<file path="config.mk">
export PLATFORM = asap7
export DESIGN_NAME = mem_port_arbiter
export DESIGN_NICKNAME = d
export VERILOG_FILES = /design/src/rtl/mem_arb_pkg.sv /design/src/rtl/arb_stall_counter.sv /design/src/rtl/mem_port_arbiter.sv
export SDC_FILE = /design/constraint.sdc
export NUM_CORES = 1
export LEC_CHECK = 0
export BUFFER_PORTS_ARGS = -buffer_cell BUFx2_ASAP7_75t_R
export CAP_MARGIN = 10
export CORE_ASPECT_RATIO = 1.5
export CORE_UTILIZATION = 49
export CORNER = TC
export CTS_CLUSTER_DIAMETER = 30
export DETAILED_ROUTE_END_ITERATION = 12
export HOLD_SLACK_MARGIN = 3.0
export PLACE_DENSITY = 0.93
export REMOVE_ABC_BUFFERS = 1
export SYNTH_ARGS = -nofsm -noshare
export SYNTH_HDL_FRONTEND = slang
export SYNTH_SLANG_ARGS = --single-unit
</file>
<file path="constraint.sdc">
# times in ps, capacitances in fF
create_clock -name clk -period 550 [get_ports clk]
set_input_delay 0 -clock clk [delete_from_list [all_inputs] [get_ports clk]]
set_output_delay 0 -clock clk [all_outputs]
set_load 1 [all_outputs]
</file>
<file path="src/rtl/mem_arb_pkg.sv">
// mem_arb_pkg
//   Shared definitions for the unified-memory port arbiter: the arbiter
//   state encoding and the default address/data widths.
package mem_arb_pkg;

    localparam int ADDR_W_DEF = 32;
    localparam int DATA_W_DEF = 32;

    // IDLE  : no transaction in flight
    // IBUSY : instruction fetch in flight
    // DBUSY : load/store in flight
    typedef enum logic [1:0] {
        IDLE  = 2'd0,
        IBUSY = 2'd1,
        DBUSY = 2'd2
    } arbState_t;

endpackage

</file>
<file path="src/rtl/arb_stall_counter.sv">
// arb_stall_counter
//   Free-running 32-bit event counter. Increments on every clock where
//   'enable' is high and wraps from all-ones back to zero.
// Ports:
//   clk    in   clock, rising edge
//   rst    in   asynchronous, active-high reset (count -> 0)
//   enable in   count this cycle
//   count  out  current count
module arb_stall_counter (
    input  logic        clk,
    input  logic        rst,
    input  logic        enable,
    output logic [31:0] count
);

    // Plain modulo-2^32 addition gives the wrap for free.
    always_ff @(posedge clk or posedge rst) begin
        if (rst) begin
            count <= 32'd0;
        end else if (enable) begin
            count <= count + 32'd1;
        end
    end

endmodule

</file>
<file path="src/rtl/mem_port_arbiter.sv">
// mem_port_arbiter
//   Shares one single-ported unified memory between the fetch stage (F) and
//   the memory stage (M). One transaction at a time; data has priority over
//   fetch. Produces the memory stall requests for the hazard unit and drops
//   wrong-path fetch data after a redirect.
//
// Memory handshake: MemValid is high for the whole life of a transaction and
//   MemAddr/MemWData/MemWe are held constant while it is high; the
//   transaction completes in the cycle where MemValid & MemReady, and
//   MemRData is only meaningful in that cycle. MemValid may rise again in the
//   very next cycle when a chained request is pending.
//
// Ports:
//   clk, rst                          clock / async active-high reset
//   IReqF, PCF                        fetch request and address
//   Redirect                          taken branch/jump in E
//   DReqM, DWeM, ALUResultM, WriteDataM  load/store request from M
//   MemValid, MemAddr, MemWData, MemWe   request side of memory port
//   MemReady, MemRData                completion side of memory port
//   InstrF, InstrValidF               fetched instruction to F
//   ReadDataM, DataValidM             load data / store done to M
//   MemStallF, MemStallM              stall requests to the hazard unit
//   StateDbg                          current arbiter state (observation)
//   IStallCnt, DStallCnt              stall cycle counters (ARB_PERF_CNT_EN)
//
// Build option: define ARB_PERF_CNT_EN to add the stall cycle counters.
module mem_port_arbiter
    import mem_arb_pkg::*;
#(
    parameter int ADDR_W = ADDR_W_DEF,
    parameter int DATA_W = DATA_W_DEF
) (
    input  logic              clk,
    input  logic              rst,
    input  logic              IReqF,
    input  logic [ADDR_W-1:0] PCF,
    input  logic              Redirect,
    input  logic              DReqM,
    input  logic              DWeM,
    input  logic [ADDR_W-1:0] ALUResultM,
    input  logic [DATA_W-1:0] WriteDataM,
    output logic              MemValid,
    output logic [ADDR_W-1:0] MemAddr,
    output logic [DATA_W-1:0] MemWData,
    output logic              MemWe,
    input  logic              MemReady,
    input  logic [DATA_W-1:0] MemRData,
    output logic [DATA_W-1:0] InstrF,
    output logic              InstrValidF,
    output logic [DATA_W-1:0] ReadDataM,
    output logic              DataValidM,
    output logic              MemStallF,
    output logic              MemStallM,
`ifdef ARB_PERF_CNT_EN
    output logic [31:0]       IStallCnt,
    output logic [31:0]       DStallCnt,
`endif
    output arbState_t         StateDbg
);

    arbState_t state, stateNext;
    logic      drop, dropNext;
    logic      grantI, grantD;
    logic      iDone, dDone;

    assign iDone = (state == IBUSY) && MemReady;
    assign dDone = (state == DBUSY) && MemReady;

    // Next-state / grant decode.
    always_comb begin
        stateNext = state;
        dropNext  = drop;
        grantI    = 1'b0;
        grantD    = 1'b0;
        case (state)
            IDLE: begin
                if (DReqM) begin
                    stateNext = DBUSY;
                    grantD    = 1'b1;
                end else if (IReqF && !Redirect) begin
                    stateNext = IBUSY;
                    grantI    = 1'b1;
                end
            end
            DBUSY: begin
                if (MemReady) begin
                    if (IReqF) begin
                        stateNext = IBUSY;
                        grantI    = 1'b1;
                        // E is released in this cycle, so a redirect seen now
                        // means PCF is still the wrong-path address.
                        dropNext  = Redirect;
                    end else begin
                        stateNext = IDLE;
                    end
                end
            end
            IBUSY: begin
                if (Redirect) begin
                    dropNext = 1'b1;
                end
                if (MemReady) begin
                    // Memory cannot abort, so the drop flag only ends here.
                    dropNext = 1'b0;
                    if (DReqM) begin
                        stateNext = DBUSY;
                        grantD    = 1'b1;
                    end else begin
                        stateNext = IDLE;
                    end
                end
            end
            default: begin
                stateNext = IDLE;
                dropNext  = 1'b0;
            end
        endcase
    end

    always_ff @(posedge clk or posedge rst) begin
        if (rst) begin
            state <= IDLE;
            drop  <= 1'b0;
        end else begin
            state <= stateNext;
            drop  <= dropNext;
        end
    end

    // Transaction registers load only on a grant and hold otherwise.
    always_ff @(posedge clk or posedge rst) begin
        if (rst) begin
            MemAddr  <= '0;
            MemWData <= '0;
            MemWe    <= 1'b0;
        end else if (grantD) begin
            MemAddr  <= ALUResultM;
            MemWData <= WriteDataM;
            MemWe    <= DWeM;
        end else if (grantI) begin
            MemAddr  <= PCF;
            MemWData <= '0;
            MemWe    <= 1'b0;
        end
    end

    assign MemValid    = (state != IDLE);
    assign InstrF      = MemRData;
    assign ReadDataM   = MemRData;
    assign InstrValidF = iDone && !drop && !Redirect;
    assign DataValidM  = dDone;
    assign MemStallM   = DReqM && !dDone;
    assign MemStallF   = MemStallM || (IReqF && !iDone);
    assign StateDbg    = state;

`ifdef ARB_PERF_CNT_EN
    arb_stall_counter uIStallCnt (
        .clk    (clk),
        .rst    (rst),
        .enable (MemStallF && !MemStallM),
        .count  (IStallCnt)
    );

    arb_stall_counter uDStallCnt (
        .clk    (clk),
        .rst    (rst),
        .enable (MemStallM),
        .count  (DStallCnt)
    );
`endif

endmodule
</file>
# Word-level counts from Yosys, hierarchy flattened
# Cells that the tools add are included.
[op_classes]
addsub = 0
multipliers = 0
div_mod_pow = 0
order_cmp = 0
eq_ne = 7
bitwise_logic = 1
n_mux = 26
shift = 0
reduce_logical = 17
[ops]
columns = ["op", "n"]
rows = [
  ["$mux W32", 4],
  ["$mux W1", 13],
  ["$mux W2", 5],
  ["$logic_and A1 B1 Y1", 7],
  ["$ne A2 B2 Y1 const B", 3],
  ["$ne A3 B3 Y1 const B", 2],
  ["$pmux W2 S3", 1],
  ["$logic_not A1 Y1", 4],
  ["$pmux W1 S2", 2],
  ["$reduce_and A4 Y1", 1],
  ["$reduce_bool A2 Y1", 2],
  ["$pmux W1 S3", 1],
  ["$reduce_and A3 Y1", 1],
  ["$eq A2 B1 Y1 const B", 1],
  ["$eq A2 B2 Y1 const B", 1],
  ["$logic_not A2 Y1", 1],
  ["$logic_or A1 B1 Y1", 1],
  ["$not A1 Y1", 1],
]
[word_totals]
in_bits = 135
latchBits = 0
ff_bits = 68
romBits = 0
ram_bits = 0
n_memories = 0

# Longest topological paths before layout
[depth]
word_depth = 7
depth_mapped = 7
mapped_depth_nobuf = 5

# Worst setup path after synthesis
# Ideal clock, no wire load.
[synth_timing]
path_type = "flip-flop to flip-flop"
start = "reg state[1] (netlist: StateDbg[1])"
end = "reg MemAddr[10]"
setup_time_ps = 8.4
path_stages_with_launch = 8
n_path_buf = 3
arrival_ps = 226.3
slack_ps = 315.3
t_required_ps = 541.6
path_cell_list = "DFFASRHQNx1 BUFx6f OA211x2 BUFx6f BUFx12f AND2x2 AO21x1 AO21x2"
[synth_via]
elab_chain_len = 3
elab_cells_between_ends = 7
cone_classes = "eq/ne (2); mux (3); reduce/logical (2)"
[synth_lines]
columns = ["item", "line_no", "rtl"]
rows = [
  ["start, declared", "mem_port_arbiter.sv:61", "arbState_t state, stateNext;"],
  ["start signal, assigned", "mem_port_arbiter.sv:125", "state <= stateNext;"],
  ["$eq A2 B1 Y1, or another cell as far along", "mem_port_arbiter.sv:75", "case (state)"],
  ["$pmux W1 S2", "mem_port_arbiter.sv:75", ""],
  ["$mux W32 / $reduce_bool A2 Y1 (equally long branches)", "n/a", ""],
  ["end signal, assigned", "mem_port_arbiter.sv:137", "MemAddr <= ALUResultM;"],
  ["end, declared", "mem_port_arbiter.sv:43", "output logic [ADDR_W-1:0] MemAddr,"],
]
# Parallel ways exist; a longest one is shown, timed or not.
# A chain may end at the register's enable or synchronous reset.

# Final worst setup path
[layout_timing]
start = "reg state[1] (netlist: StateDbg[1])"
end = "reg MemAddr[5]"
# Same word-level chain as after synthesis.

==> results.txt <==
The final-report hold violation count is 0. In this run the deepest clock path goes through 2 buffers. After detailed routing, the number of remaining DRC violations is 0. The clock period minus final worst setup slack came out at about 390 ps.

The total number of placement rows came out at 48. The fraction of layout instances using a drive strength above 1 came out at 67.4%. Along the worst hold path, the cell count comes to 5.

The measured slew at the worst slew-check pin came out at around 250 ps. The critical path crosses 5 cells after its start point. The total die area came out at between 150 and 200 µm².

The signed area change from the synthesized netlist to the final layout came out at 53.7%. The post-route standard cell area excluding fillers is 86.8 µm². The slowest stage of the critical path is the OA211x2_ASAP7_75t_R cell. The register area share after synthesis is 45.6%. The reg-to-reg critical path startpoint is StateDbg[1]. The worst IR drop on VDD is about 2800 µV. The number of inserted filler cells in the final layout is 453. The overall routing resource usage came out at between 10% and 20%. The global-route wire length before repair came out at 2700 µm. The critical path goes through OA211x2, AND2x2, AO21x1, BUFx2, AO21x2.

For this design the ratio of total power to cell area is 8580 mW/mm². The worst hold path begins at ALUResultM[0]. The number of gates resized after CTS came out at 0. The width of the die came out at 10.8 µm. The maximum clock rate is 2.60 GHz. The leakage power total came out at 64.0 nW. Setup violations remaining at the end of the flow were counted as 0. Counting cells, the worst reg-to-reg path comes to 5. Summing over every cut layer, the via total after detailed routing is around 6000. The number of max-capacitance violations reported is 0. A synthesized cell averages between 0.1 and 0.15 µm². The worst setup path is captured at a flop. The endpoint identified for the worst register-to-register timing path is MemAddr[5]. The peak fanout along the critical path is 65. The post-CTS setup buffer count is 0. The total negative slack for setup checks came out at 0 ps. The number of placed I/O pins is 271. The worst endpoint data arrival time came out at 441 ps. The H-tree was split into 3 levels. The delay of the slowest cell on the worst path came out at 129 ps. Data on the critical path is required at its endpoint by 606 ps. The setup slack of the most critical reg-to-reg path came out at 165 ps. The number of cells produced by synthesis came out at 421.

The clock insertion delay at the later pin of the skew report is around 62 ps. The synthesized netlist occupies a cell area of around 56 µm². The worst setup path is of the flop to flop kind. The die height is 15.1 µm. 0 antenna diodes ended up in the layout. The clock sink count came out at 68.

The worst setup skew after layout came out at roughly 4 ps. The placeable core region came out at roughly 110 µm². The count of buffering cells on the critical path with inverters included came out at 1. Entering global routing, the biggest net connects between 60 and 70 pins. The fraction of the cycle the final worst path needs came out at a little over two thirds. The relative slew slack is 22.6%.

The path class of the tightest hold or removal check is input port to flop. The clock transition at the register clock pins on the worst setup and hold paths after CTS is 23 ps. The residual overflow from global routing came out at 0. STA classifies the critical path startpoint as a flop. The unique cell type count in the Yosys netlist is 25. The flow ran to the end, and the final reports show no timing, DRC or antenna violations. The number of storage elements in the synthesis netlist is 68. The worst min-delay path endpoint is MemAddr[0].

Dividing the detail-routed wire length by the instance count gives roughly 2.3 µm. The initial cell density of the core is 50.1%. The TritonCTS buffer count is 9.

The number of global-route vias before repair came out at 5131. At the end of routability-driven placement, the weighted congestion stood at 0.615. Once detailed placement completed, the half-perimeter wirelength came to 1250 µm. The number of max-slew violations in the final report came out at 0. The number of nets in the finished design is 954. The quantity of hold-fixing buffers added after cts came out at 138.

Setup repair after global routing left no endpoint under its margin. Port buffering added 174 buffers. The detailed router finished its first iteration with 125 violations. The first detailed-routing pass took 4 iterations. The power consumption came out at 0.745 mW. The count of warnings emitted by yosys came out at 1. TritonCTS built the clock tree. In this run the remaining antenna-violating nets after routing total 0. In this run the cell area measured after placement is 67.8 µm². On the critical path the largest part of the delay comes from compound AO/OA/AOI/OAI gates. For this block, the routed nets add up to 2090 µm of wire.

The via-per-instance ratio is 6.44. The clock root buffer is BUFx4_ASAP7_75t_R.
-- state kept, by name, indices dropped and copies added, names as in the netlist --
signal / flops
drop: 1
MemWData: 32
MemWe: 1
MemAddr: 32
StateDbg: 2
-- per-stage QoR --
| stage | instances | hold WS [ps] | setup WS, ps | utilization, % |
|---|---|---|---|---|
| final | 920 | 6.59 | 165 | 77.1 |
| after global routing | 920 | 4.44 | 163 | 77.1 |
| after CTS | 822 | -24.3 | 195 | 70.7 |
| after detailed placement | 668 | 0.0507 | 200 | 60.1 |
| after global placement | 667 | 0.0507 | 207 | 60.0 |
| after floorplan | 395 | 0 | 212 | - |
-- how the worst max path moves through the flow --
| stage | start | to | slack (ps) |
|---|---|---|---|
| after detailed placement | StateDbg[1] | MemAddr[13] | 200 |
| after global routing | StateDbg[1] | MemAddr[5] | 163 |
| final | StateDbg[1] | MemAddr[5] | 165 |
| after CTS | StateDbg[1] | MemAddr[13] | 195 |
| after global placement | StateDbg[1] | MemAddr[4] | 207 |
| after floorplan | StateDbg[1] | MemAddr[10] | 212 |
-- per-layer routing --
layer	global-route usage [%]	share of wire, %	routed length (µm)
M2	24.5	26	547
M3	24.3	46	962
M4	9.40	17	366
M5	7.21	7.6	159
M6	3.29	2.7	56
M7	0	0	0
-- cell usage after synthesis (all sizes together) --
cell | n | area [µm²]
AO32 | 1 | 0.117
OR2 | 1 | 0.0875
DFFASRHQN | 68 | 25.8
NAND3 | 1 | 0.160
OA21 | 3 | 0.306
AO21 | 67 | 6.15
NAND2 | 4 | 0.350
OR3 | 2 | 0.175
OA211 | 34 | 3.97
AOI21 | 1 | 0.117
OAI21 | 2 | 0.233
TIEHI | 1 | 0.0437
AO22 | 35 | 5.04
INV | 72 | 3.18
AND4 | 1 | 0.102
OA31 | 1 | 0.219
BUF | 93 | 7.48
AND2 | 34 | 2.97
-- layout by cell type, fill, tap and decap left out, drive strengths merged, types with 2 or more instances in the layout --
cell type    n
BUF        425
INV         76
DFFASRHQN   68
TIEHI       68
AO21        67
AO22        35
OA211       34
AND2        34
NAND2        4
OA21         3
OAI21        2
OR3          2
-- worst min-delay path: cells and delay by family --
family	cells	cell delay [ps]
AND/OR/NAND/NOR	1	18
buffers and inverters	2	32
AO/OA/AOI/OAI	2	35
-- power breakdown --
part / internal (mW) / total, mW / leakage, nW / switching [mW]
sequential: 0.221 / 0.243 / 11.2 / 0.0225
combinational: 0.216 / 0.392 / 50.4 / 0.176
clock: 0.0553 / 0.109 / 2.38 / 0.0539
total: 0.492 / 0.745 / 64.0 / 0.253
-- cells by family (layout without fill, tap and decap cells) --
kind of cell / count (synthesis) / in the layout / synth area share [%]
compound gates: 144 / 144 / 28.6
buf+inv: 165 / 501 / 18.9
other cells: 1 / 68 / 0.0774
simple gates: 43 / 43 / 6.81
flops: 68 / 68 / 45.6
-- area by class of cell --
class / instances / area, µm² / share of cell area [%]
Clock buffer: 12 / 1.53 / 1.76
Tie cell: 68 / 2.97 / 3.43
Multi-Input combinational cell: 187 / 20.0 / 23.0
Tap cell: 96 / 2.80 / 3.22
Clock inverter: 4 / 0.335 / 0.386
Timing Repair Buffer: 413 / 30.2 / 34.8
Sequential cell: 68 / 25.8 / 29.7
Inverter: 72 / 3.19 / 3.68
Note: power is estimated with default switching activity, not from simulation.
